--- src/rtl/color_adjust_pkg.sv ---
// Shared constants, types and helpers for the color_adjust pixel stage.
package color_adjust_pkg;

  localparam int CH_W_DEF      = 8;
  localparam int NCH_DEF       = 3;
  localparam int GAIN_W_DEF    = 8;
  localparam int GAIN_FRAC_DEF = 2;
  localparam int OFF_W_DEF     = 9;

  typedef struct packed {
    logic valid;
    logic sof;
  } stage_vld_t;

  function automatic int unity_gain(input int frac);
    return 1 << frac;
  endfunction

  // Saturate a signed value into the range [0, 2^ch_w-1].
  function automatic logic [31:0] clamp_ch(input logic signed [31:0] v, input int ch_w);
    logic signed [31:0] max_v;
    max_v = (32'sd1 <<< ch_w) - 32'sd1;
    if (v[31]) return '0;
    else if (v > max_v) return max_v;
    else return v;
  endfunction

endpackage

--- src/rtl/color_adjust_channel.sv ---
// One colour channel: stage 1 multiplies by gain, stage 2 shifts, adds offset and clamps.
module channel_adjust
  import color_adjust_pkg::*;
#(
  parameter int CH_W      = CH_W_DEF,
  parameter int GAIN_W    = GAIN_W_DEF,
  parameter int GAIN_FRAC = GAIN_FRAC_DEF,
  parameter int OFF_W     = OFF_W_DEF
) (
  input  logic              clk,
  input  logic              reset,
  input  logic              in_valid,
  input  logic              s1_valid,
  input  logic [CH_W-1:0]   pix,
  input  logic [GAIN_W-1:0] gain,
  input  logic [OFF_W-1:0]  offset,
  output logic [CH_W-1:0]   out,
  output logic              clamped
);

  localparam int PW = CH_W + GAIN_W;
  localparam int SW = PW + 1;
  localparam logic signed [SW-1:0] MAX_V = SW'((1 << CH_W) - 1);

  logic [PW-1:0]         prod_q;
  logic [OFF_W-1:0]      off_q;
  logic [PW-1:0]         shifted;
  logic signed [SW-1:0]  sum;
  logic signed [31:0]    sum32;
  logic                  is_clamp;

  // The offset travels with the pixel so it matches the gain used at stage 1.
  always_ff @(posedge clk) begin
    if (reset) begin
      prod_q <= '0;
      off_q  <= '0;
    end else if (in_valid) begin
      prod_q <= PW'(pix) * PW'(gain);
      off_q  <= offset;
    end
  end

  always_comb begin
    shifted  = prod_q >> GAIN_FRAC;
    sum      = $signed({1'b0, shifted}) + SW'($signed(off_q));
    sum32    = 32'(sum);
    is_clamp = sum[SW-1] || (sum > MAX_V);
  end

  always_ff @(posedge clk) begin
    if (reset) begin
      out     <= '0;
      clamped <= 1'b0;
    end else if (s1_valid) begin
      out     <= CH_W'(clamp_ch(sum32, CH_W));
      clamped <= is_clamp;
    end
  end

endmodule

--- src/rtl/color_adjust.sv ---
// Per-channel gain/offset adjust with frame-boundary config shadowing.
// Optional SAT_STATS_EN adds a per-frame clamp counter on sat_count.
module color_adjust
  import color_adjust_pkg::*;
#(
  parameter int CH_W      = CH_W_DEF,
  parameter int NCH       = NCH_DEF,
  parameter int GAIN_W    = GAIN_W_DEF,
  parameter int GAIN_FRAC = GAIN_FRAC_DEF,
  parameter int OFF_W     = OFF_W_DEF
) (
  input  logic                clk,
  input  logic                reset,
  input  logic [NCH*CH_W-1:0] pix_in,
  input  logic                pix_valid_in,
  input  logic                pix_sof_in,
  input  logic [GAIN_W-1:0]   cfg_gain,
  input  logic [OFF_W-1:0]    cfg_offset,
  input  logic                cfg_wr,
  output logic [NCH*CH_W-1:0] pix_out,
  output logic                pix_valid_out,
  output logic                pix_sof_out,
  output logic                cfg_pending
`ifdef SAT_STATS_EN
  ,
  output logic [15:0]         sat_count
`endif
);

  localparam logic [GAIN_W-1:0] UNITY = GAIN_W'(unity_gain(GAIN_FRAC));

  // Handshake: pix_valid_in qualifies pix_in and pix_sof_in for one cycle; there
  // is no ready, the pipe never stalls, and pix_valid_out marks pix_out/pix_sof_out.

  logic [GAIN_W-1:0] act_gain, pend_gain, use_gain;
  logic [OFF_W-1:0]  act_off, pend_off, use_off;
  logic              apply;
  stage_vld_t        s1, s2;
  logic [NCH-1:0]    clamp_flags;

  assign apply    = pix_valid_in && pix_sof_in && cfg_pending;
  assign use_gain = apply ? pend_gain : act_gain;
  assign use_off  = apply ? pend_off  : act_off;

  // A write on the same cycle as an applying sof lands in pending for the next frame.
  always_ff @(posedge clk) begin
    if (reset) begin
      act_gain    <= UNITY;
      act_off     <= '0;
      pend_gain   <= UNITY;
      pend_off    <= '0;
      cfg_pending <= 1'b0;
    end else begin
      if (apply) begin
        act_gain <= pend_gain;
        act_off  <= pend_off;
      end
      if (cfg_wr) begin
        pend_gain   <= cfg_gain;
        pend_off    <= cfg_offset;
        cfg_pending <= 1'b1;
      end else if (apply) begin
        cfg_pending <= 1'b0;
      end
    end
  end

  always_ff @(posedge clk) begin
    if (reset) begin
      s1 <= '0;
      s2 <= '0;
    end else begin
      s1 <= '{valid: pix_valid_in, sof: pix_valid_in && pix_sof_in};
      s2 <= s1;
    end
  end

  assign pix_valid_out = s2.valid;
  assign pix_sof_out   = s2.sof;

  for (genvar i = 0; i < NCH; i++) begin : g_ch
    channel_adjust #(
      .CH_W      (CH_W),
      .GAIN_W    (GAIN_W),
      .GAIN_FRAC (GAIN_FRAC),
      .OFF_W     (OFF_W)
    ) u_ch (
      .clk      (clk),
      .reset    (reset),
      .in_valid (pix_valid_in),
      .s1_valid (s1.valid),
      .pix      (pix_in[i*CH_W +: CH_W]),
      .gain     (use_gain),
      .offset   (use_off),
      .out      (pix_out[i*CH_W +: CH_W]),
      .clamped  (clamp_flags[i])
    );
  end

`ifdef SAT_STATS_EN
  logic [15:0] n_clamp;
  logic [15:0] sat_cnt;
  logic [16:0] sat_sum;

  always_comb begin
    n_clamp = '0;
    for (int i = 0; i < NCH; i++) n_clamp = n_clamp + 16'(clamp_flags[i]);
    sat_sum = {1'b0, sat_cnt} + {1'b0, n_clamp};
  end

  // The sof pixel's own clamps start the new frame's count.
  always_ff @(posedge clk) begin
    if (reset) begin
      sat_cnt   <= '0;
      sat_count <= '0;
    end else if (s2.valid) begin
      if (s2.sof) begin
        sat_count <= sat_cnt;
        sat_cnt   <= n_clamp;
      end else begin
        sat_cnt <= sat_sum[16] ? 16'hFFFF : sat_sum[15:0];
      end
    end
  end
`else
  logic unused_clamp_flags;
  assign unused_clamp_flags = ^clamp_flags;
`endif

endmodule

--- config.mk ---
export PLATFORM = ihp-sg13g2
export DESIGN_NAME = color_adjust
export DESIGN_NICKNAME = d
export VERILOG_FILES = /design/src/rtl/color_adjust_pkg.sv /design/src/rtl/color_adjust_channel.sv /design/src/rtl/color_adjust.sv
export SDC_FILE = /design/constraint.sdc
export NUM_CORES = 1
export LEC_CHECK = 0
export BUFFER_PORTS_ARGS = -buffer_cell sg13g2_buf_2
export CELL_PAD_IN_SITES_DETAIL_PLACEMENT = 1
export CELL_PAD_IN_SITES_GLOBAL_PLACEMENT = 1
export CORE_AREA = 30 30 308 311
export DETAILED_ROUTE_END_ITERATION = 6
export DIE_AREA = 0 0 338 341
export PLACE_DENSITY_LB_ADDON = 0.05
export SYNTH_ARGS = -nofsm -noshare
export SYNTH_HDL_FRONTEND = slang
export SYNTH_SLANG_ARGS = --single-unit
--- constraint.sdc ---
create_clock -name clk -period 7.9 [get_ports clk]
set_input_delay 1.58 -clock clk [delete_from_list [all_inputs] [get_ports clk]]
set_output_delay 1.58 -clock clk [all_outputs]
set_load 0.1 [all_outputs]
==> impl_metrics.ini, run 1 <==
[status]
outcome = finished, violations left
violations = max-fanout violations

[cts]
htree_levels = 5
cts.sinks = 114
cts-root-buf = buf_16
postCtsResizedCells = 0
clockBufferDepth = 3
clk_latency_ps = 310
postCtsSetupRepairBufs = 0
clk_pin_slew_ps = 20
cts_buffers = 49
cts_tree = built
cts_hold_buf = 0

[worst_setup_path]
cp_slowest_cell = nand4_1
critPathLaunchType = input port
cp_top_family = compound AO/OA/AOI/OAI gates
crit_type = input port to register
cp-end-kind = register
crit_chain = buf_2, buf_1, nand4_1, o21ai_1, buf_1, buf_1, a221oi_1, o21ai_1, nand4_1, xor2_1, xnor2_1, a221oi_1, nor4_1, a221oi_1, or2_1, a22oi_1, or4_1, a21oi_2, a22oi_1, nand3b_1, nand4_1, a21oi_1
ff2ff_setup_slack_ps = 3230
crit_arrival_ps = 5940
path_max_fanout = 8
cp.required_ps = 8060
cpPeakStageDelay_ps = 510
crit_buf_inv = 4

[pwr]
leakagePower_nw = 2970
power.internal_w = 0.001830
p_clk_share_pct = 51.6
p_sw_share_pct = 22.95
total_power_w = 0.002378
p_per_area_nw_per_um2 = 82.89
ir_drop_uv = 5061
seqPwrFrac_pct = 34.9
p_comb_share_pct = 13.5
p_switching_w = 0.0005459

[global_routing]
top_usage_layer = Metal2
grt.overflow.total = 0
use_metal4_pct = 0.04380
antenna_found_initial = 0
grt_max_degree = 17
grt_pass1_vias = 14980
grt_pass1_wl_mm = 102.0
metal3_usage_pct = 12.60
grt_usage_pct = 7.544
grt_util_metal2_pct = 18.00

[synthesis]
syn_area_um2 = 26700
yosysTopAreaCell = dfrbpq_1
yosysSeqAreaShare_pct = 20.92
synthFlopType = dfrbpq_1
ys_types = 40
synthCells = 2201
ys_warn_count = 1
synth_area_per_cell_um2 = 12.13
synth_top_area_share_pct = 20.92
synthTopCellsByArea = dfrbpq_1 21%, xnor2_1 12%, nand2_1 9.1%
ys_seq_elements = 114

[placement]
dp_hpwl_mm = 54.75
pre_cts_slack_ps = 1855
placed_cell_area_um2 = 26400
portBuffers = 72
place.gp.congestion = 0.4919

[sta]
tightest_slew_ps = 574.4
rsz0062_at_grt = no
fin_crit_ps = 5776
worst_clock_skew_ps = 26.62
max-slew-margin-rel_pct = 77.09
max_freq_ghz = 0.1731
fin_setup_tns_ps = 0
drv_slew = 0
period_share_pct = 73.11
hold_viol_final = 0
fanout_violations = 1
setup_violations = 0
fin_ws_ps = 2124

[floorplanning]
core_um2 = 77610
start_util_pct = 34.40
ioPinCount = 73
taps = 0
dieWidth_um = 338
rows = 74
dieArea_um2 = 115300
die_h_um = 341

[cells_and_area]
final_cell_mix = 333 x nand2_1, 213 x xnor2_1, 204 x nor2_1
layout_commonest_cell = nand2_1
design_area_um2 = 28690
syn_to_final_growth_pct = 7.490
nets = 2373
diodes = 0
drive_gt1_share_pct = 6.883

[run]
maxCapViolations = 0

[route]
wl_mm = 66.62
first_pass_iters = 5
antenna_left = 0
first_iter_violations = 696
via_per_inst = 6.141
drc = 0
via_count = 14360
wl_per_cell_um = 28.48

[hold_path]
hp-class = register to register
-- per-layer routing --
metal	part of all wire (%)	vias to the layer above	wire length, um
Metal1	-	7543	-
Metal2	52	6643	34690
Metal3	46	177	30590
Metal4	2.0	0	1345
Metal5	0	-	0
-- path summary, 6_finish.rpt --
path         cells after the start                      from                                   end
min reg2reg                      1          s1[0]$_SDFF_PP0_                pix_sof_out$_SDFF_PP0_
min                              1          s1[0]$_SDFF_PP0_                pix_sof_out$_SDFF_PP0_
max                             22              pix_valid_in  g_ch[1].u_ch.prod_q[14]$_SDFFE_PP0P_
max reg2reg                     21  cfg_pending$_SDFFE_PP0P_  g_ch[1].u_ch.prod_q[14]$_SDFFE_PP0P_
-- logic make-up (layout without fill, tap and decap cells) --
group                  Yosys count  after routing  synth area share, %
flip-flops                     114            114                20.92
other                            1            114              0.02719
AO/OA/AOI/OAI                  504            504                19.40
AND/OR/NAND/NOR                940            940                29.67
buffers and inverters          318            343                11.86
XOR/XNOR                       290            290                15.77
multiplexers                    34             34                2.352
-- per-stage QoR --
stage | utilization (%) | instances | hold slack (ps)
3_5_place_dp | 34.01 | 2276 | 269.8
4_1_cts | 36.98 | 2339 | 266.1
5_1_grt | 36.98 | 2339 | 289.7
3_3_place_gp | 34.01 | 2276 | 267.6
2_1_floorplan | - | 2314 | 246.4
6_report | 36.98 | 2339 | 272.2
-- area by class of cell --
cell class,instances,area (um^2)
Tie cell,114,827.4
Multi-Input combinational cell,1768,17940
Fill cell,5871,48910
Clock inverter,14,76.20
Inverter,66,362.9
Clock buffer,49,2223
Timing Repair Buffer,214,1684
Sequential cell,114,5585
-- registers in the layout, indices dropped and copies added (netlist names) --
| signal | flops |
|---|---|
| g_ch.u_ch.out | 24 |
| pend_gain | 8 |
| s1 | 2 |
| pend_off | 9 |
| act_gain | 8 |
| g_ch.u_ch.prod_q | 42 |
| cfg_pending | 1 |
| pix_sof_out | 1 |
| pix_valid_out | 1 |
| g_ch.u_ch.off_q | 9 |
| act_off | 9 |
-- cells in the mapped netlist, types with 18 or more instances --
cell and number:
buf_8 31, a21o_1 42, and2_1 61, buf_4 18, mux2_1 28, o21ai_1 164, nand4_1 37, nand3_1 44
a22oi_1 65, a221oi_1 52, buf_2 39, inv_1 64, xnor2_1 213, nor3_1 23, nand2_1 333, nor2b_1 61
nand2b_1 59, buf_1 157, or2_1 33, dfrbpq_1 114, xor2_1 77, nor2_1 204, a21oi_1 171
-- power by group through the flow --
| stage | sequential [W] | combinational (W) | clock (W) |
|---|---|---|---|
| after floorplan | 0.000854 | 0.000242 | 0 |
| after global routing | 0.000833 | 0.000359 | 0.00128 |
| after CTS | 0.000831 | 0.000324 | 0.00125 |
| after detailed placement | 0.000836 | 0.000323 | 0 |
| final | 0.000830 | 0.000321 | 0.00123 |
| after global placement | 0.000836 | 0.000319 | 0 |
(Power assumes the default switching activity.)
==> run 2: changes to the inputs <==
Clock period 7.9 ns to 5.4 ns, I/O delays scaled along.
==> run 2 against run 1 <==
The run still ends with max-fanout violations unresolved. Die area is the same. Sequential power grew 46%. Total power grew 45%. Critical path type unchanged. Critical endpoint is now g_ch[0].u_ch.prod_q[11]$_SDFFE_PP0P_. Largest cell class unchanged. Highest routed layer unchanged.
==> impl_metrics.ini, run 2 (synthesis results as in run 1) <==
[placement]
place.gp.congestion = 0.4918
dp_hpwl_mm = 54.72
placed_cells = 2287
portBuffers = 72

[cells_and_area]
final_cell_mix = 333 x nand2_1, 213 x xnor2_1, 204 x nor2_1
nets = 2384
drive_gt1_share_pct = 7.021
largestRegisters = g_ch.u_ch.prod_q (42), g_ch.u_ch.out (24)
regMostFlops = g_ch.u_ch.prod_q
layout_commonest_cell = nand2_1
diodes = 0
instances_no_fill = 2350
largest_reg_flops = 42
syn_to_final_growth_pct = 7.816

[sta]
setup_violations = 0
timing.hold.ws_ps = 263.0
max_freq_ghz = 0.2081
tightest_slew_ps = 430.7
worst_clock_skew_ps = 40.77
fin_crit_ps = 4805
fanout_violations = 1
period_share_pct = 88.97
drv_slew = 0
fin_setup_tns_ps = 0
max-slew-margin-rel_pct = 82.82
rsz0062_at_grt = no
hold_viol_final = 0

[pwr]
p_per_area_nw_per_um2 = 119.9
p_clk_share_pct = 51.2
ir_drop_uv = 3213
leakagePower_nw = 2961
p_comb_share_pct = 13.6
seqPwrFrac_pct = 35.2
p_switching_w = 0.0007719
p_sw_share_pct = 22.36
power.internal_w = 0.002677

[worst_setup_path]
rr_worst_depth = 22
path_max_fanout = 8
crit_type = input port to register
crit_arrival_ps = 5000
cp.required_ps = 5590
cp-end-kind = register
critPathLaunchType = input port

[cts]
cts.sinks = 114
htree_levels = 5
cts_buffers = 49
postCtsSetupRepairBufs = 0
cts_hold_buf = 0
cts_tree = built
postCtsResizedCells = 0
clk_pin_slew_ps = 20
cts-root-buf = buf_16
clk_latency_ps = 320
clockBufferDepth = 3

[floorplanning]
dieArea_um2 = 115300
start_util_pct = 34.40
taps = 0
rows = 74
dieWidth_um = 338
die_h_um = 341
core_um2 = 77610
ioPinCount = 73

[global_routing]
grt_pass1_vias = 14750
antenna_found_initial = 0
grt_pass1_wl_mm = 101.1
grt_usage_pct = 7.435
grt.overflow.total = 0
grt_max_degree = 17

[route]
antenna_left = 0
drc = 0
via_per_inst = 6.037
first_pass_iters = 5
wl_mm = 66.06
wl_per_cell_um = 28.11
via_count = 14190
first_iter_violations = 710

[hold_path]
holdPathStages = 1
hp-class = register to register

[status]
violations = max-fanout violations
outcome = finished, violations left

[run]
maxCapViolations = 0
[run 2: cell count changes in the layout (fill, tap and decap cells not counted), sizes merged]
cell  before  now
buf      263  274
[run 2: final timing paths]
path                                                              to                startpoint  slack [ps]
worst max register to register  g_ch[0].u_ch.prod_q[11]$_SDFFE_PP0P_  cfg_pending$_SDFFE_PP0P_        1230
worst max-delay path            g_ch[0].u_ch.prod_q[11]$_SDFFE_PP0P_                pix_sof_in         600
worst min register to register                pix_sof_out$_SDFF_PP0_          s1[0]$_SDFF_PP0_         260
worst min-delay path                          pix_sof_out$_SDFF_PP0_          s1[0]$_SDFF_PP0_         260
[run 2: power by group through the flow]
stage / Sequential (W) / Combinational, W / Clock, W
floorplan: 0.00125 / 0.000353 / 0
finish: 0.00121 / 0.000469 / 0.00177
detailed placement: 0.00122 / 0.000473 / 0
CTS: 0.00122 / 0.000475 / 0.00179
global placement: 0.00122 / 0.000466 / 0
global route: 0.00122 / 0.000525 / 0.00185
[run 2: cell type report]
cell class | instances | area, um^2
Timing Repair Buffer | 225 | 1771
Fill cell | 5871 | 48820
Tie cell | 114 | 827.4
Clock inverter | 14 | 76.20
Inverter | 66 | 362.9
Multi-Input combinational cell | 1768 | 17940
Sequential cell | 114 | 5585
Clock buffer | 49 | 2223
[run 2: worst max-delay path, stage by stage]
cell      delay, ps
buf_2           110
nand3_1         260
buf_1           220
mux2_1          230
buf_1           240
buf_1           210
a21oi_1         100
nand2b_1        100
a221oi_1        310
xor2_1          220
xnor2_1         190
xnor2_1         180
xnor2_1         180
a22oi_1         170
nand4_1         230
a221oi_1        260
nand2_2         150
or2_1           150
o21ai_1         130
xnor2_1         160
a21oi_2          90
nor2_2           50
[run 2: per-stage QoR]
step	utilization, %	instance area, um^2	power, W	setup WS, ps
2_1_floorplan	-	27520	0.001602	1278
3_3_place_gp	34.13	26480	0.001689	453.2
3_5_place_dp	34.13	26480	0.001696	328.1
4_1_cts	37.09	28780	0.003486	659.6
5_1_grt	37.09	28780	0.003595	430.4
6_report	37.09	28780	0.003452	595.4
[run 2: routing by layer]
| metal | vias to the layer above | wire (um) | global-route usage (%) |
|---|---|---|---|
| Metal1 | 7570 | - | - |
| Metal2 | 6473 | 34940 | 17.82 |
| Metal3 | 143 | 30180 | 12.40 |
| Metal4 | 0 | 939 | 0 |
| Metal5 | - | 0 | 0 |
==> run 3: changes to the inputs <==
Settings changed: BUFFER_PORTS_ARGS -buffer_cell sg13g2_buf_2 to -buffer_cell sg13g2_buf_1.
==> run 3 against run 2 <==
The run still ends with max-fanout violations unresolved. Critical path type unchanged. Sequential power is essentially flat. Via count is 0.95% higher. Register-to-register slack worse by 110 ps. Core utilization decreased by 0.058 points. Routed wire length down 0.40%. Die area stayed put. Fmax fell by 3.5%. Highest routed layer is now Metal5.
==> impl_metrics.ini, run 3 (synthesis results as in run 1) <==
[sta]
fin_crit_ps = 4979
drv_slew = 0
timing.hold.ws_ps = 258.2
tightest_slew_ps = 477.7
max-slew-margin-rel_pct = 80.95
rsz0062_at_grt = no
max_freq_ghz = 0.2008
fanout_violations = 1
setup_violations = 0
fin_setup_tns_ps = 0
period_share_pct = 92.21
hold_viol_final = 0
worst_clock_skew_ps = 27.24
fin_ws_ps = 420.7

[global_routing]
antenna_found_initial = 1
grt_usage_pct = 7.470
grt_pass1_vias = 15010
grt_max_degree = 17
grt.overflow.total = 0
grt_pass1_wl_mm = 101.6

[floorplanning]
rows = 74
start_util_pct = 34.40
dieWidth_um = 338
taps = 0
dieArea_um2 = 115300
die_h_um = 341
ioPinCount = 73
core_um2 = 77610

[worst_setup_path]
cp-end-kind = register
crit_arrival_ps = 5160
path_max_fanout = 8
critPathLaunchType = input port
cp.required_ps = 5590
crit_type = input port to register

[pwr]
p_per_area_nw_per_um2 = 119.9
ir_drop_uv = 2647
leakagePower_nw = 2954

[route]
first_pass_iters = 5
wl_mm = 65.79
via_per_inst = 6.073
via_count = 14320
drc = 0
wl_per_cell_um = 27.90
first_iter_violations = 555
antenna_left = 0

[run]
maxCapViolations = 0

[placement]
pre_cts_slack_ps = 113.0
portBuffers = 72
placed_cells = 2295
dp_hpwl_mm = 54.91
place.gp.congestion = 0.4904

[cells_and_area]
instances_no_fill = 2358
largest_reg_flops = 42
regMostFlops = g_ch.u_ch.prod_q
nets = 2392
layout_commonest_cell = nand2_1
final_cell_mix = 333 x nand2_1, 225 x buf_1, 213 x xnor2_1
syn_to_final_growth_pct = 7.646
drive_gt1_share_pct = 4.114
largestRegisters = g_ch.u_ch.prod_q (42), g_ch.u_ch.out (24)
diodes = 0

[cts]
postCtsSetupRepairBufs = 0
cts_tree = built
clockBufferDepth = 3
cts.sinks = 114
cts-root-buf = buf_16
postCtsResizedCells = 0
clk_pin_slew_ps = 20
cts_hold_buf = 0
clk_latency_ps = 310
cts_buffers = 49
htree_levels = 5

[status]
outcome = finished, violations left
violations = max-fanout violations

[hold_path]
hp-class = register to register
-- run 3: cell types whose count changed in the layout (fill, tap and decap cells not counted), sizes merged --
cell / delta
buf: +8
-- run 3: metrics by stage --
stage	cell area, um^2	utilization, %	total power [W]
floorplan	27520	-	0.001602
global placement	26440	34.07	0.001685
detailed placement	26440	34.07	0.001693
CTS	28740	37.03	0.003479
global route	28740	37.03	0.003580
finish	28740	37.03	0.003446
-- run 3: worst max-delay path: stages --
cell and delay (ps):
buf_1 150, buf_1 230, buf_1 240, nand4_1 230, o21ai_1 220, buf_1 230
nand2_1 90, xor2_1 170, nand3_1 260, xnor2_1 200, xnor2_1 180, nor4_1 250
nor4_1 100, a221oi_1 340, or2_1 150, a22oi_1 70, or4_1 300, a21oi_2 140
a21o_1 130, nand3_1 80, a21oi_1 110, xnor2_1 110, a21oi_1 70
-- run 3: layer usage --
| metal | routed length [um] | vias to the layer above | global-route usage (%) |
|---|---|---|---|
| Metal5 | 10 | - | 0 |
| Metal4 | 1318 | 2 | 0.04015 |
| Metal3 | 29910 | 183 | 12.57 |
| Metal1 | - | 7591 | - |
| Metal2 | 34560 | 6545 | 17.72 |
-- run 3: power breakdown --
part / internal, W / switching, W
combinational: 0.000160 / 0.000306
sequential: 0.00119 / 0.0000218
clock: 0.00132 / 0.000443
total: 0.00267 / 0.000770
-- run 3: worst paths after layout --
path	startpoint	endpoint	slack, ps	cells after the start
setup / recovery	pix_valid_in	g_ch[1].u_ch.prod_q[13]$_SDFFE_PP0P_	420	23
hold / removal	s1[0]$_SDFF_PP0_	pix_sof_out$_SDFF_PP0_	260	1
hold reg to reg	s1[0]$_SDFF_PP0_	pix_sof_out$_SDFF_PP0_	260	1
setup reg to reg	cfg_pending$_SDFFE_PP0P_	g_ch[1].u_ch.prod_q[13]$_SDFFE_PP0P_	1120	22
-- run 3: final cells by class --
| cell class | count | area, um^2 |
|---|---|---|
| clock buffer | 49 | 2223 |
| sequential | 114 | 5585 |
| inverter | 66 | 362.9 |
| tie | 114 | 827.4 |
| multi-input combinational | 1768 | 17940 |
| timing repair buffer | 233 | 1725 |
| clock inverter | 14 | 76.20 |
| fill | 5884 | 48870 |
